### src/rtl/program_loader_pkg.sv
// Shared types and constants for the instruction-memory loader.
package program_loader_pkg;

  typedef enum logic [2:0] {
    LD_LEN  = 3'd0,
    LD_DATA = 3'd1,
    LD_CSUM = 3'd2,
    LD_DONE = 3'd3,
    LD_ERR  = 3'd4
  } loader_state_type;

  localparam logic [1:0] RV32_OPCODE_LOW = 2'b11;
  localparam int         BYTES_PER_WORD  = 4;

  // Only full-width RV32 encodings may be loaded; compressed forms are rejected.
  function automatic logic is_rv32_word(input logic [31:0] word);
    return word[1:0] == RV32_OPCODE_LOW;
  endfunction

endpackage

### src/rtl/program_loader_if.sv
// Byte-stream input and instruction-memory write port of the loader.
interface program_loader_if #(
  parameter int ADDR_WIDTH = 10
);

  logic [7:0]            rx_data;
  logic                  rx_valid;
  logic                  rx_ready;
  logic                  imem_we;
  logic [ADDR_WIDTH-1:0] imem_addr;
  logic [31:0]           imem_wdata;

  modport master (
    input  rx_data,
    input  rx_valid,
    output rx_ready,
    output imem_we,
    output imem_addr,
    output imem_wdata
  );

  modport slave (
    output rx_data,
    output rx_valid,
    input  rx_ready,
    input  imem_we,
    input  imem_addr,
    input  imem_wdata
  );

endinterface

### src/rtl/program_loader_word_assembler.sv
// Collects four little-endian bytes into a 32-bit word; word_valid is high
// combinationally in the cycle the fourth byte is presented.
module word_assembler
  import program_loader_pkg::*;
(
  input  logic        clk,
  input  logic        reset,
  input  logic        clear,
  input  logic        byte_valid,
  input  logic [7:0]  byte_data,
  output logic        word_valid,
  output logic [31:0] word_data
);

  logic [23:0] shift_reg;
  logic [1:0]  byte_cnt_reg;

  always_ff @(posedge clk) begin
    if (reset || clear) begin
      shift_reg    <= '0;
      byte_cnt_reg <= '0;
    end else if (byte_valid) begin
      shift_reg    <= {byte_data, shift_reg[23:8]};
      byte_cnt_reg <= byte_cnt_reg + 2'd1;
    end
  end

  assign word_valid = byte_valid && (byte_cnt_reg == 2'd3);

  // The three earlier bytes sit in the shift register; the top lane is the live byte.
  generate
    for (genvar gi = 0; gi < BYTES_PER_WORD; gi++) begin : g_lane
      if (gi == BYTES_PER_WORD - 1) begin : g_live
        assign word_data[8*gi +: 8] = byte_data;
      end else begin : g_held
        assign word_data[8*gi +: 8] = shift_reg[8*gi +: 8];
      end
    end
  endgenerate

endmodule

### src/rtl/program_loader.sv
// Loads a length-prefixed instruction image into instruction memory and holds
// the core in reset until it is complete. LOADER_CHECKSUM_EN adds a trailing XOR byte.
module program_loader
  import program_loader_pkg::*;
#(
  parameter int IMEM_DEPTH = 1024,
  parameter int ADDR_WIDTH = 10
) (
  input  logic                  clk,
  input  logic                  reset,
  input  logic                  reload,
  program_loader_if.master      bus,
  output logic                  cpu_hold,
  output logic                  done,
  output logic                  error
);

  localparam logic [31:0]         DEPTH_WORDS = 32'(IMEM_DEPTH);
  localparam logic [ADDR_WIDTH:0] COUNT_ONE   = 1;
  localparam logic [ADDR_WIDTH-1:0] INDEX_ONE = 1;
`ifdef LOADER_CHECKSUM_EN
  localparam loader_state_type AFTER_DATA = LD_CSUM;
`else
  localparam loader_state_type AFTER_DATA = LD_DONE;
`endif

  loader_state_type      state_reg, state_next;
  logic                  accept;
  logic                  asm_valid;
  logic                  asm_clear;
  logic                  word_valid;
  logic [31:0]           word_data;
  logic                  last_word;
  logic                  imem_we_next;

  logic [ADDR_WIDTH-1:0] word_index_reg;
  logic [ADDR_WIDTH:0]   count_reg;
  logic                  imem_we_reg;
  logic [ADDR_WIDTH-1:0] imem_addr_reg;
  logic [31:0]           imem_wdata_reg;
  logic                  done_reg;
  logic                  error_reg;
  logic                  cpu_hold_reg;

  assign bus.rx_ready = (state_reg == LD_LEN) || (state_reg == LD_DATA) ||
                        (state_reg == LD_CSUM);
  // reload takes priority over a byte presented in the same cycle.
  assign accept    = bus.rx_valid && bus.rx_ready && !reload;
  assign asm_valid = accept && ((state_reg == LD_LEN) || (state_reg == LD_DATA));
  assign asm_clear = reload || (state_next != state_reg);
  assign last_word = ({1'b0, word_index_reg} == (count_reg - COUNT_ONE));

  word_assembler u_word_assembler (
    .clk        (clk),
    .reset      (reset),
    .clear      (asm_clear),
    .byte_valid (asm_valid),
    .byte_data  (bus.rx_data),
    .word_valid (word_valid),
    .word_data  (word_data)
  );

`ifdef LOADER_CHECKSUM_EN
  logic [7:0] csum_reg;
  logic       csum_match;

  always_ff @(posedge clk) begin
    if (reset || reload) begin
      csum_reg <= '0;
    end else if (accept && (state_reg == LD_DATA)) begin
      csum_reg <= csum_reg ^ bus.rx_data;
    end
  end

  assign csum_match = (bus.rx_data == csum_reg);
`endif

  always_comb begin
    state_next   = state_reg;
    imem_we_next = 1'b0;
    if (reload) begin
      state_next = LD_LEN;
    end else begin
      case (state_reg)
        LD_LEN: begin
          if (word_valid) begin
            if (word_data > DEPTH_WORDS) begin
              state_next = LD_ERR;
            end else if (word_data == 32'd0) begin
              state_next = AFTER_DATA;
            end else begin
              state_next = LD_DATA;
            end
          end
        end
        LD_DATA: begin
          if (word_valid) begin
            if (!is_rv32_word(word_data)) begin
              state_next = LD_ERR;
            end else begin
              imem_we_next = 1'b1;
              if (last_word) begin
                state_next = AFTER_DATA;
              end
            end
          end
        end
`ifdef LOADER_CHECKSUM_EN
        LD_CSUM: begin
          if (accept) begin
            state_next = csum_match ? LD_DONE : LD_ERR;
          end
        end
`endif
        default: begin
          state_next = state_reg;
        end
      endcase
    end
  end

  always_ff @(posedge clk) begin
    if (reset) begin
      state_reg      <= LD_LEN;
      word_index_reg <= '0;
      count_reg      <= '0;
      imem_we_reg    <= 1'b0;
      imem_addr_reg  <= '0;
      imem_wdata_reg <= '0;
      done_reg       <= 1'b0;
      error_reg      <= 1'b0;
      cpu_hold_reg   <= 1'b1;
    end else begin
      state_reg    <= state_next;
      imem_we_reg  <= imem_we_next;
      done_reg     <= (state_next == LD_DONE);
      error_reg    <= (state_next == LD_ERR);
      cpu_hold_reg <= (state_next != LD_DONE);
      if (reload) begin
        word_index_reg <= '0;
        count_reg      <= '0;
      end else begin
        // Oversized counts go straight to LD_ERR, so the truncation here never matters.
        if ((state_reg == LD_LEN) && word_valid) begin
          count_reg <= word_data[ADDR_WIDTH:0];
        end
        if (imem_we_next) begin
          imem_addr_reg  <= word_index_reg;
          imem_wdata_reg <= word_data;
          if (!last_word) begin
            word_index_reg <= word_index_reg + INDEX_ONE;
          end
        end
      end
    end
  end

  assign bus.imem_we    = imem_we_reg;
  assign bus.imem_addr  = imem_addr_reg;
  assign bus.imem_wdata = imem_wdata_reg;
  assign done           = done_reg;
  assign error          = error_reg;
  assign cpu_hold       = cpu_hold_reg;

endmodule

### src/flat_wrapper.sv
// flat-port wrapper written by rule: the top's interface ports become plain ports
module program_loader_flat import program_loader_pkg::*;
#(
  parameter int IMEM_DEPTH = 1024,
  parameter int ADDR_WIDTH = 10
)
  (clk, reset, reload, cpu_hold, done, error, bus_rx_data, bus_rx_valid, bus_rx_ready, bus_imem_we, bus_imem_addr, bus_imem_wdata);
  program_loader_if #(.ADDR_WIDTH(ADDR_WIDTH)) bus_i ();
  input  logic clk;
  input  logic reset;
  input  logic reload;
  output logic cpu_hold;
  output logic done;
  output logic error;
  input wire logic [$bits(bus_i.rx_data)-1:0] bus_rx_data;
  input wire logic [$bits(bus_i.rx_valid)-1:0] bus_rx_valid;
  output wire logic [$bits(bus_i.rx_ready)-1:0] bus_rx_ready;
  output wire logic [$bits(bus_i.imem_we)-1:0] bus_imem_we;
  output wire logic [$bits(bus_i.imem_addr)-1:0] bus_imem_addr;
  output wire logic [$bits(bus_i.imem_wdata)-1:0] bus_imem_wdata;
  assign bus_i.rx_data = bus_rx_data;
  assign bus_i.rx_valid = bus_rx_valid;
  assign bus_rx_ready = bus_i.rx_ready;
  assign bus_imem_we = bus_i.imem_we;
  assign bus_imem_addr = bus_i.imem_addr;
  assign bus_imem_wdata = bus_i.imem_wdata;
  program_loader #(.IMEM_DEPTH(IMEM_DEPTH), .ADDR_WIDTH(ADDR_WIDTH)) u_core (.clk(clk), .reset(reset), .reload(reload), .bus(bus_i), .cpu_hold(cpu_hold), .done(done), .error(error));
endmodule
### config.mk
export PLATFORM = ihp-sg13g2
export DESIGN_NAME = program_loader_flat
export DESIGN_NICKNAME = d
export VERILOG_FILES = /design/src/rtl/program_loader_pkg.sv /design/src/rtl/program_loader_if.sv /design/src/rtl/program_loader_word_assembler.sv /design/src/rtl/program_loader.sv /design/src/flat_wrapper.sv
export SDC_FILE = /design/constraint.sdc
export NUM_CORES = 1
export LEC_CHECK = 0
export BUFFER_PORTS_ARGS = -buffer_cell sg13g2_buf_2
export CORE_UTILIZATION = 52
export DETAILED_ROUTE_END_ITERATION = 7
export PLACE_DENSITY = 0.83
export RECOVER_POWER = 25
export SETUP_SLACK_MARGIN = 0.4
export SLEW_MARGIN = 20
export SYNTH_ARGS = -nofsm -noshare
export SYNTH_HDL_FRONTEND = slang
export SYNTH_SLANG_ARGS = --single-unit
### constraint.sdc
create_clock -name clk -period 1.7 [get_ports clk]
set_clock_uncertainty 0.05 [all_clocks]
set_input_delay 0 -clock clk [delete_from_list [all_inputs] [get_ports clk]]
set_output_delay 0 -clock clk [all_outputs]
set_load 0.02 [all_outputs]
After elaboration in Yosys (flattened, before gate mapping)

Index checks and enable logic that the tools add are counted.

Output and inout port bits: 47
Word-level logic and storage cells: 53
Bits in registers: 96
Input port bits: 12

Order comparisons: 1
Bitwise gates (word level): 2
Reduce and logical (&&, ||, !) cells: 15
Add/subtract/negate cells: 3
Mux-type cells: 12
Equal/unequal tests: 9

Operators by type and width:

| kind                                                                              | count |
|---|---|
| 32-bit by 11-bit greater-than comparator with 1-bit output, second input constant | 1 |
| 32-bit logical NOT                                                                | 1 |
| 3-bit two-way mux                                                                 | 6 |
| 10-bit by 11-bit == test with 1-bit output                                        | 1 |
| 11-bit by 1-bit subtractor with 11-bit output, second input constant              | 1 |
| 10-bit by 1-bit adder with 10-bit output, second input constant                   | 1 |
| 3-bit by 2-bit == test with 1-bit output, second input constant                   | 2 |
| 3-bit one-hot mux with 2 select lines                                             | 1 |
| 1-bit logical AND                                                                 | 5 |
| 2-bit == test, second input constant                                              | 2 |
| 1-bit logical OR                                                                  | 4 |
| 1-bit two-way mux                                                                 | 4 |
| 2-bit AND reduction                                                               | 2 |
| 3-bit by 1-bit == test with 1-bit output, second input constant                   | 1 |
| 3-bit == test, second input constant                                              | 1 |
| 3-bit logical NOT                                                                 | 1 |
| 3-bit by 2-bit != test with 1-bit output, second input constant                   | 1 |
| 3-bit != test                                                                     | 1 |
| 2-bit by 1-bit adder with 2-bit output, second input constant                     | 1 |
| 2-bit two-way mux                                                                 | 1 |
| 1-bit inverter                                                                    | 2 |
| 2-bit OR reduction                                                                | 1 |
| 1-bit logical NOT                                                                 | 1 |

Depth between registers and ports, before layout

Gate-level depths: netlist (run 1).

Word-level depth: 13
Depth in mapped cells: 11
Gate-level depth less buffers: 7

By module

A second synthesis (run 1) with hierarchy kept.

Cells, all modules: 511
Area total of the unflattened synthesis: 8572.9 um^2

By module, submodules not included:

| module         | sequential area each (um^2) | times used | area an instance (um^2) | cells an instance |
|---|---|---|---|---|
| program_loader | 3429.2                      | 1          | 6232.4                  | 388 |
| word_assembler | 1273.7                      | 1          | 2340.6                  | 123 |

Worst setup path before layout (run 1)

No wires, ideal clock.

Path type: reg2reg
From: register u_core.count_reg[0]
To: register u_core.u_word_assembler.shift_reg[10]
Buffers on the path: 4
Arrival: 1.341 ns
Library setup time: 0.117 ns
Slack: 0.191 ns
Stages on the path, launching flop included: 12
Period minus slack after synthesis: 1.509 ns
Data required time: 1.533 ns
Cells stage by stage: dfrbpq_1 -> or3_1 -> buf_4 -> nor4_2 -> mux2_1 -> o21ai_1 -> and4_1 -> buf_4 -> o21ai_1 -> buf_2 -> buf_8 -> and3_1

Longest elaborated chain between the ends: 10

RTL lines:

| item                                          | RTL line                            | RTL |
|---|---|---|
| start, declared                               | program_loader.sv:37                | `logic [ADDR_WIDTH:0] count_reg;` |
| start signal, assigned                        | program_loader.sv:145               | `count_reg <= word_data[ADDR_WIDTH:0];` |
| 11-bit by 1-bit subtractor with 11-bit output | program_loader.sv:51                | `assign last_word = ({1'b0, word_index_reg} == (count_reg - COUNT_ONE));` |
| 10-bit by 11-bit == test with 1-bit output    | program_loader.sv:51                |  |
| 3-bit two-way mux                             | program_loader.sv:102               | `if (last_word) begin` |
| 3-bit two-way mux                             | program_loader.sv:98                | `if (!is_rv32_word(word_data)) begin` |
| 3-bit two-way mux                             | program_loader.sv:97                | `if (word_valid) begin` |
| 3-bit one-hot mux with 2 select lines         | program_loader.sv:84                | `case (state_reg)` |
| 3-bit two-way mux                             | program_loader.sv:81                | `if (reload) begin` |
| 3-bit != test                                 | program_loader.sv:50                | `assign asm_clear = reload \|\| (state_next != state_reg);` |
| 1-bit logical OR                              | program_loader.sv:50                |  |
| 1-bit logical OR                              | program_loader_word_assembler.sv:19 | `if (reset \|\| clear) begin` |
| end signal, assigned                          | program_loader_word_assembler.sv:23 | `shift_reg <= {byte_data, shift_reg[23:8]};` |
| end, declared                                 | program_loader_word_assembler.sv:15 | `logic [23:0] shift_reg;` |

Every way passes these cells.
A chain may end at the register's enable or synchronous reset.

Worst setup path in the final report (run 1)

From: register u_core.count_reg[5]
To: register u_core.done_reg (netlist: u_core.done)

Longest elaborated chain between the ends: 8

RTL lines:

| item                                          | RTL line              | RTL |
|---|---|---|
| 11-bit by 1-bit subtractor with 11-bit output | program_loader.sv:51  |  |
| 10-bit by 11-bit == test with 1-bit output    | program_loader.sv:51  |  |
| 3-bit two-way mux                             | program_loader.sv:102 |  |
| 3-bit two-way mux                             | program_loader.sv:98  |  |
| 3-bit two-way mux                             | program_loader.sv:97  |  |
| 3-bit one-hot mux with 2 select lines         | program_loader.sv:84  |  |
| 3-bit two-way mux                             | program_loader.sv:81  |  |
| 3-bit by 2-bit == test with 1-bit output      | program_loader.sv:136 | `done_reg <= (state_next == LD_DONE);` |
| end signal, assigned                          | program_loader.sv:136 |  |
| end, declared                                 | program_loader.sv:41  | `logic done_reg;` |

Every way passes these cells.

==> flow_metrics.py, run 1 <==
metrics = {
    "status": {
        "status": "finished, violations left",
        "violations": "max-fanout violations, negative setup slack",
    },
    "global_route": {
        "grt_pass1_vias": 4028,
        "grt_use_total_pct": 8.978,
        "grt_start_max_net_pins": 17,
        "gr-total-overflow": 0,
        "grt_pass1_wl_um": 27270,
        "antenna_found_initial": 0,
    },
    "synth": {
        "avgSynthCellArea_um2": 17.87,
        "synth_cells": 471,
        "syn_area_um2": 8415,
        "synth_top_area_share_pct": 55.89,
        "synth.yosys.seq_area_share_pct": 55.89,
        "ys_warn_count": 1,
        "yosys.area.top_type": "dfrbpq_1",
        "synth.distinct_cells": 32,
        "netlist_top_cells_area": "dfrbpq_1 (56%), nand2_1 (9.3%), a21oi_1 (7.1%)",
        "synth-seq-cells": 96,
    },
    "die": {
        "row_count": 33,
        "die_area_um2": 26310,
        "io_pins": 59,
        "taps": 0,
        "die_h_um": 162.2,
        "initial_core_util_pct": 53.24,
        "coreArea_um2": 15810,
        "die_w_um": 162.2,
    },
    "routing": {
        "routedWlPerCell_um": 31.46,
        "drt_first_pass_iters": 5,
        "antenna_left": 0,
        "num_vias": 4691,
        "vias_per_cell": 6.488,
        "drc": 0,
        "drt_wl_total_um": 22740,
        "drt_iter0_markers": 514,
    },
    "clock_network": {
        "cts-buffers-inserted": 17,
        "cts_tree": "built",
        "h-tree-depth": 4,
        "clockBufferDepth": 2,
        "clkLatencyLatePin_ns": 0.34,
        "cts.clk_slew.worst_paths_ns": 0.04,
        "clock-sinks": 96,
        "root_buffer": "buf_4",
    },
    "pwr": {
        "vdd_ir_drop_max_mv": 6.126,
        "clockPowerShare_pct": 30.9,
        "p_int_mw": 3.907,
        "power_frac_comb_pct": 3.0,
        "power_leakage_nw": 346.8,
        "pwr-share-seq_pct": 66.1,
        "switching_share_pct": 15.53,
        "power_density_nw_per_um2": 386.1,
        "power_switching_uw": 718.4,
    },
    "worst_setup_path": {
        "path_cells": "or4_1 > or3_1 > mux2_1 > o21ai_1 > and4_2 > a221oi_1 > buf_1 > nor4_2",
        "cp.arrival_ns": 1.90,
        "worst_setup_path_end_kind": "flop",
        "cp.required_ns": 1.85,
        "cp-start-kind": "flop",
        "cp_slowest_cell": "and4_2",
        "crit_fanout": 4,
        "crit_type": "reg2reg",
        "cpPeakStageDelay_ns": 0.28,
    },
    "sta": {
        "max_slew_margin_pct": 89.95,
        "rsz0062_at_grt": "true",
        "finalSetupViolCount": 6,
        "worst_slack_ns": -0.04753,
        "setup_tns_ns": -0.1203,
        "worst_pin_slew_ns": 0.2519,
        "slew_viol_final": 0,
        "drv_fanout": 1,
        "fin_crit_sh_pct": 102.8,
        "hold_viol": 0,
        "fmax_mhz": 572.2,
        "fin_crit_ns": 1.748,
    },
    "hold_path": {
        "holdCritPathClass": "in2reg",
    },
    "final_layout": {
        "post-route-util_pct": 75.79,
        "num_antenna_cells": 0,
        "largest_reg_flops": 32,
        "fin_nets": 723,
        "drive_gt1_share_pct": 28.91,
        "syn2layout_area_growth_pct": 42.37,
    },
    "place": {
        "pre_cts_ws_ns": 0.009004,
        "hpwl_um": 12100,
        "portBuffers": 58,
        "gp_congestion": 0.4501,
    },
    "flow_run": {
        "maxCapViolations": 0,
    },
}
-- worst paths after layout --
check / from / endpoint / slack, ns / depth (start not counted)
setup / recovery: u_core.count_reg[5] / u_core.done / -0.05 / 8
hold / removal: bus_rx_data[1] / u_core.done / 0.11 / 8
setup reg to reg: u_core.count_reg[5] / u_core.done / -0.05 / 8
hold reg to reg: u_core.bus.imem_wdata[0] / u_core.bus.imem_wdata[0] / 0.24 / 2
-- layer usage --
| layer | wire, um | global-route usage (%) | up-vias |
|---|---|---|---|
| Metal4 | 2626 | 0.2761 | 8 |
| Metal3 | 8025 | 12.16 | 362 |
| Metal5 | 68 | 0 | - |
| Metal2 | 12020 | 25.02 | 2220 |
| Metal1 | - | - | 2101 |
-- cells in the mapped netlist --
master and instances:
a22oi_1 1, buf_4 3, or4_1 3, nand3_1 9
or2_1 3, buf_1 24, xor2_1 3, nand4_1 5
nor2_1 13, and4_1 1, xnor2_1 5, and3_1 30
nor4_1 7, nand3b_1 4, nand2_1 108, or3_1 13
tiehi 1, nand2b_1 1, buf_8 2, nor4_2 2
mux2_1 28, a221oi_1 1, buf_2 7, nor3_2 1
a21o_1 1, nor2b_1 2, nor3_1 4, and2_1 2
dfrbpq_1 96, o21ai_1 18, inv_1 7, a21oi_1 66
-- final cells by class --
cell class	instances	area, um^2
repair buffers	162	2190
multi-input cells	331	3839
fillers	588	3827
tie cells	96	696.7
flip-flops and latches	96	4723
clock buffers	31	493.5
inverters	7	38.10
-- per-stage QoR --
stage | hold slack, ns | cell area (um^2) | std cells | power (mW)
final | 0.1089 | 11980 | 723 | 4.626
after global routing | 0.1063 | 11980 | 723 | 4.729
after CTS | 0.07649 | 10750 | 692 | 4.571
after detailed placement | 0.1564 | 9685 | 637 | 3.186
after global placement | 0.1478 | 9685 | 637 | 3.186
after floorplan | 0.05546 | 9108 | 566 | 3.160
-- cell families after synthesis --
group           synth area share (%)
simple gates                   22.75
flops                          55.89
xor+xnor                       1.380
compound gates                 9.508
other cells                  0.08624
buf+inv                        4.355
mux                            6.037
-- power groups by stage --
stage / combinational [mW] / sequential, mW / clock [mW]
6_report: 0.138 / 3.06 / 1.43
5_1_grt: 0.148 / 3.06 / 1.52
4_1_cts: 0.112 / 3.06 / 1.40
3_5_place_dp: 0.0931 / 3.09 / 0
3_3_place_gp: 0.0926 / 3.09 / 0
2_1_floorplan: 0.0683 / 3.09 / 0
-- critical path: cells and delay by family (launching register included) --
kind,cells,cell delay [ns]
simple gates,4,0.84
buf+inv,1,0.11
flops,1,0.20
compound gates,2,0.27
mux,1,0.13
-- repair_timing --
action,4_1_cts,5_1_grt
hold buffers,11,0
endpoints found under the hold margin,27,0
setup buffers,13,31
setup endpoints to repair,94,93
gates resized for setup,48,159
cloned,0,0
pin swaps,17,43
-- cells in the final DEF (no fill, tap or decap), drive strengths merged --
cell type,count
or4,3
and2,2
a21oi,66
mux2,28
or3,13
o21ai,18
xor2,3
nand3,9
nor2,13
nand3b,4
nand2b,1
nand2,108
a221oi,1
inv,7
and3,30
buf,182
a21o,1
nand4,5
nor4,9
or2,3
dlygate4sd3,10
nor2b,2
and4,1
nor3,5
a22oi,1
xnor2,5
dlygate4sd2,1
dfrbpq,96
tiehi,96
Power figures use the tool's default switching activity.
==> inputs of run 2 (changes only) <==
- PLACE_DENSITY: 0.83 -> 0.86
- REMOVE_ABC_BUFFERS: unset -> 1
- clock period: 1.7 -> 1.41 ns (I/O delays scaled with it)
==> flow_metrics.py, run 2 (synthesis gave the netlist of run 1 again) <==
metrics = {
    "die": {
        "row_count": 33,
        "die_h_um": 162.2,
        "initial_core_util_pct": 53.24,
        "die_area_um2": 26310,
        "taps": 0,
        "io_pins": 59,
        "die_w_um": 162.2,
        "coreArea_um2": 15810,
    },
    "final_layout": {
        "num_antenna_cells": 0,
        "drive_gt1_share_pct": 36.57,
        "layout_common_cells": "tiehi (96), dfrbpq_1 (95), nand2_2 (92), buf_1 (80), a21oi_2 (54)",
        "largest_reg_flops": 32,
        "syn2layout_area_growth_pct": 45.47,
        "stdcell_count": 722,
        "fin_nets": 736,
        "final.fill_count": 569,
        "final_common_cell": "tiehi",
    },
    "status": {
        "status": "finished, violations left",
        "violations": "max-fanout violations, negative setup slack",
    },
    "worst_setup_path": {
        "crit_type": "reg2reg",
        "r2r_cells": 8,
        "crit_start": "u_core.count_reg[3]",
        "cp.depth": 8,
        "worst_setup_path_end_kind": "flop",
        "crit_fanout": 3,
        "cp_num_buf_inv": 1,
        "crit_family": "simple AND/OR/NAND/NOR gates",
        "cp.arrival_ns": 1.85,
        "cp_slowest_cell": "or4_1",
        "cpPeakStageDelay_ns": 0.24,
        "worst-r2r-setup-slack_ns": -0.26,
        "r2r_start": "u_core.count_reg[3]",
        "path_common_cell": "or4_1",
        "cp-start-kind": "flop",
        "worstReg2RegEnd": "u_core.cpu_hold",
        "endpoint": "u_core.cpu_hold",
        "path_cells": "or4_1 > nor4_2 > mux2_1 > o21ai_1 > and4_2 > a221oi_1 > buf_2 > or4_1",
        "cp.required_ns": 1.59,
    },
    "routing": {
        "metal3_length_um": 7268,
        "vias_per_cell": 6.018,
        "num_vias": 4345,
        "wl_metal2_um": 11740,
        "drt_wl_total_um": 20450,
        "routedWlPerCell_um": 28.32,
        "wl_metal4_um": 1424,
        "drc": 0,
        "drt_iter0_markers": 454,
        "antenna_left": 0,
        "drt_first_pass_iters": 4,
    },
    "clock_network": {
        "clkLatencyLatePin_ns": 0.35,
        "h-tree-depth": 4,
        "cts_tree": "built",
        "root_buffer": "buf_4",
        "clock-sinks": 96,
        "clockBufferDepth": 2,
        "cts-buffers-inserted": 17,
        "cts.clk_slew.worst_paths_ns": 0.04,
    },
    "sta": {
        "slew_viol_final": 0,
        "fmax_mhz": 598.3,
        "finalSetupViolCount": 39,
        "hold_viol": 0,
        "max_slew_margin_pct": 86.85,
        "worst_slack_ns": -0.2614,
        "fin_crit_ns": 1.671,
        "rsz0062_at_grt": "true",
        "fin_crit_sh_pct": 118.5,
        "drv_fanout": 1,
        "worst_pin_slew_ns": 0.3297,
    },
    "hold_path": {
        "hold_depth": 8,
        "holdCritStartpoint": "bus_rx_data[6]",
        "holdCritPathClass": "in2reg",
    },
    "global_route": {
        "antenna_found_initial": 0,
        "gr-total-overflow": 0,
        "grt_start_max_net_pins": 17,
        "grt_pass1_wl_um": 30090,
        "grt_use_total_pct": 10.13,
        "grt_pass1_vias": 4286,
    },
    "place": {
        "hpwl_um": 12380,
        "place_inst": 673,
        "gp_congestion": 0.4999,
        "portBuffers": 58,
    },
    "pwr": {
        "power_leakage_nw": 336.7,
        "power_density_nw_per_um2": 440.9,
        "vdd_ir_drop_max_mv": 5.334,
        "power_mw": 5.398,
    },
    "flow_run": {
        "maxCapViolations": 0,
    },
}
-- run 2: cell count changes in the layout (fill, tap and decap cells not counted), moves of 10 or more --
cell      previous run  this run
nand2_2             51        92
nand2_1             57        16
buf_2               30        48
buf_1               96        80
dfrbpq_1            85        95
dfrbpq_2            11         1
-- run 2: cell type report --
type	instances	area, um^2	area share, %
Sequential cell	96	4705	38.43
Inverter	7	38.10	0.3112
Clock buffer	17	391.9	3.201
Timing Repair Buffer	175	2364	19.31
Tie cell	96	696.7	5.691
Multi-Input combinational cell	331	4046	33.05
-- run 2: what timing repair did --
action | 4_1_cts | 5_1_grt
hold buffers | 10 | 0
setup buffers | 16 | 6
resized for setup | 198 | 34
pin swaps | 58 | 54
setup endpoints to repair | 95 | 97
hold endpoints to repair | 39 | 0
-- run 2: metrics by stage --
| step | hold WS [ns] | utilization, % | setup slack, ns | cell area [um^2] | TNS, ns |
|---|---|---|---|---|---|
| after detailed placement | 0.1422 | 63.60 | -0.2058 | 10050 | -6.350 |
| final | 0.05674 | 77.44 | -0.2614 | 12240 | -7.150 |
| after global routing | 0.03639 | 77.44 | -0.3396 | 12240 | -14.29 |
| after global placement | 0.1403 | 63.60 | -0.1240 | 10050 | -3.628 |
| after CTS | 0.02551 | 75.83 | -0.1972 | 11990 | -5.564 |
| after floorplan | 0.002717 | - | -1.751 | 8776 | -102.97 |
-- run 2: per-layer routing --
metal / share of wire, % / vias to the layer above / global-route usage (%)
Metal1: - / 2110 / -
Metal2: 57 / 2039 / 28.30
Metal4: 7.0 / 3 / 0.9144
Metal3: 36 / 193 / 13.21
Metal5: 0.068 / - / 0
-- run 2: report_power, final --
group          switching, mW  internal [mW]  total, mW
combinational          0.109         0.0641      0.173
sequential           0.00360           3.68       3.69
clock                  0.682          0.857       1.54
-- run 2: worst reg2reg max path: stages (launching register included) --
cell and delay [ns]:
dfrbpq_2 0.19, or4_1 0.24, nor4_2 0.15, mux2_1 0.21
o21ai_1 0.05, and4_2 0.22, a221oi_1 0.14, buf_2 0.12
or4_1 0.18
-- run 2: worst min-delay path by stage --
stage,to,slack (ns)
CTS,u_core.state_reg[0],0.03
global route,u_core.done,0.04
detailed placement,u_core.bus.imem_wdata[28],0.14
global placement,u_core.bus.imem_wdata[28],0.14
floorplan,u_core.bus.imem_addr[0],0.003
finish,u_core.done,0.06
==> inputs of run 3 (changes only) <==
--- a/config.mk
+++ b/config.mk
@@ -6,8 +6,9 @@
 export NUM_CORES = 1
 export LEC_CHECK = 0
+export ABC_AREA = 1
 export BUFFER_PORTS_ARGS = -buffer_cell sg13g2_buf_2
 export CORE_UTILIZATION = 52
 export DETAILED_ROUTE_END_ITERATION = 7
-export PLACE_DENSITY = 0.86
+export PLACE_DENSITY = 0.83
 export RECOVER_POWER = 25
 export REMOVE_ABC_BUFFERS = 1
==> constraint.sdc (replaced) <==
create_clock -name clk -period 2 [get_ports clk]
set_clock_uncertainty 0.05 [all_clocks]
set_input_delay 0.3 -clock clk [delete_from_list [all_inputs] [get_ports clk]]
set_output_delay 0.3 -clock clk [all_outputs]
set_load 0.02 [all_outputs]
==> flow_metrics.py, run 3 <==
metrics = {
    "die": {
        "row_count": 33,
        "die_w_um": 162.0,
        "die_area_um2": 26240,
        "io_pins": 59,
        "die_h_um": 162.0,
        "taps": 0,
        "coreArea_um2": 15810,
        "initial_core_util_pct": 53.04,
    },
    "sta": {
        "fin_crit_sh_pct": 84.24,
        "max_slew_margin_pct": 91.28,
        "rsz0062_at_grt": "true",
        "finalSetupViolCount": 0,
        "fmax_mhz": 593.6,
        "fin_crit_ns": 1.685,
        "worst_pin_slew_ns": 0.2188,
        "setup_tns_ns": 0,
        "worst_slack_ns": 0.3153,
        "drv_fanout": 1,
        "hold_viol": 0,
        "hold_ws_ns": 0.06400,
        "slew_viol_final": 0,
    },
    "worst_setup_path": {
        "cpPeakStageDelay_ns": 0.19,
        "worst_setup_path_end_kind": "flop",
        "path_cells": "nor2_2 > nand3_1 > nor2_2 > nand3_1 > nand2_1 > nand2_2 > xnor2_1 > nand2_2 > nor2_2 > nand3_1 > nand2b_2 > buf_8 > buf_1 > nor2_2",
        "crit_family": "simple AND/OR/NAND/NOR gates",
        "cp_num_buf_inv": 2,
        "crit_fanout": 4,
        "cp_slowest_cell": "dfrbpq_2",
        "crit_type": "reg2reg",
        "cp-start-kind": "flop",
        "cp.arrival_ns": 1.85,
        "cp.required_ns": 2.17,
        "path_common_cell": "nor2_2",
    },
    "hold_path": {
        "holdCritPathClass": "in2reg",
    },
    "clock_network": {
        "cts_tree": "built",
        "cts.clk_slew.worst_paths_ns": 0.03,
        "h-tree-depth": 4,
        "cts-buffers-inserted": 17,
        "clockBufferDepth": 2,
        "root_buffer": "buf_4",
        "clkLatencyLatePin_ns": 0.33,
        "clock-sinks": 96,
        "cts_hold_buffers": 0,
    },
    "synth": {
        "synth.yosys.seq_area_share_pct": 56.09,
        "yosys.area.top_type": "dfrbpq_1",
        "netlist_top_cells_area": "dfrbpq_1 (56%), o21ai_1 (8.0%), nand2_1 (7.2%)",
        "avgSynthCellArea_um2": 15.94,
        "synthFlopType": "dfrbpq_1",
        "ys_warn_count": 1,
        "synth_cells": 526,
        "syn_area_um2": 8384,
        "synth-seq-cells": 96,
        "synth_top_area_share_pct": 56.09,
        "synth.distinct_cells": 26,
        "ys_top_cells_by_count": "dfrbpq_1 (96), nand2_1 (83), o21ai_1 (74)",
        "synth_most_common_cell": "dfrbpq_1",
    },
    "final_layout": {
        "final_common_cell": "tiehi",
        "syn2layout_area_growth_pct": 23.61,
        "drive_gt1_share_pct": 16.55,
        "largest_reg_flops": 32,
        "fin_nets": 745,
        "final.fill_count": 767,
        "num_antenna_cells": 0,
        "layout_common_cells": "tiehi (96), dfrbpq_1 (89), buf_1 (81), o21ai_1 (74), nand2_1 (67)",
    },
    "routing": {
        "drt_first_pass_iters": 5,
        "drt_iter0_markers": 246,
        "num_vias": 3962,
        "vias_per_cell": 5.420,
        "antenna_left": 0,
        "routedWlPerCell_um": 20.84,
        "drt_wl_total_um": 15240,
        "drc": 0,
    },
    "status": {
        "violations": "max-fanout violations",
        "status": "finished, violations left",
    },
    "global_route": {
        "grt_use_total_pct": 8.087,
        "grt_start_max_net_pins": 17,
        "grt_pass1_wl_um": 24650,
        "antenna_found_initial": 0,
        "gr-total-overflow": 0,
        "grt_pass1_vias": 3927,
    },
    "place": {
        "pre_cts_ws_ns": 0.1302,
        "portBuffers": 58,
        "hpwl_um": 11560,
        "gp_congestion": 0.5005,
    },
    "flow_run": {
        "maxCapViolations": 0,
    },
    "pwr": {
        "power_density_nw_per_um2": 367.0,
        "vdd_ir_drop_max_mv": 11.78,
        "power_leakage_nw": 398.9,
    },
}
[run 3: cell count changes in the layout (fill, tap and decap cells not counted), sizes merged, moves of 28 or more]
cell   before  now
buf       182  135
inv         7   66
mux2       28    0
and3       30    0
nor2       13   49
o21ai      18   74
[run 3: cell type report]
cell class / count / area, um^2 / share of cell area [%]
Tie cell: 96 / 696.7 / 6.723
Timing Repair Buffer: 118 / 1041 / 10.05
Multi-Input combinational cell: 338 / 3148 / 30.37
Clock buffer: 17 / 391.9 / 3.781
Sequential cell: 96 / 4716 / 45.50
Inverter: 66 / 370.1 / 3.571
[run 3: path summary, 6_finish.rpt]
kind | start | to | slack (ns) | depth (start not counted)
worst max register to register | u_core.count_reg[0] | u_core.u_word_assembler.shift_reg[12] | 0.32 | 14
worst min register to register | u_core.bus.imem_addr[5] | u_core.bus.imem_addr[5] | 0.23 | 2
worst max-delay path | u_core.count_reg[0] | u_core.u_word_assembler.shift_reg[12] | 0.32 | 14
worst min-delay path | reset | u_core.bus.imem_addr[0] | 0.06 | 2
[run 3: layer usage]
metal | track usage, % | wire length [um] | vias up
Metal2 | 22.33 | 8680 | 1733
Metal1 | - | - | 2101
Metal3 | 11.12 | 5695 | 126
Metal5 | 0 | 4 | -
Metal4 | 0.2415 | 857 | 2
[run 3: report_power, final]
group	total (mW)	switching (mW)	internal [mW]
Sequential	2.62	0.00518	2.61
Combinational	0.137	0.0933	0.0434
Clock	1.05	0.448	0.603
[run 3: stage by stage]
stage / total power, mW / utilization (%) / cell area [um^2] / instances
after floorplan: 2.721 / - / 8793 / 596
after global placement: 2.755 / 60.76 / 9604 / 691
after detailed placement: 2.759 / 60.76 / 9604 / 691
after CTS: 3.820 / 65.11 / 10290 / 726
after global routing: 3.912 / 65.56 / 10360 / 731
final: 3.804 / 65.56 / 10360 / 731
[run 3: cell families (layout without fill, tap and decap cells)]
family                    after synthesis  in the layout  synth area share, %
and+or+nand+nor                       183            183                18.35
AOI/OAI and AO/OA                     141            141                15.34
DFF                                    96             96                56.09
buffers and inverters                  91            201                7.704
xor gates and xnor gates               14             14                2.424
other                                   1             96              0.08656
[run 3: repair_timing]
action	in CTS	in global routing
endpoints found under the setup margin	50	74
gates resized for setup	26	26
hold endpoints to repair	0	0
pin swaps	12	15
setup buffers	18	5
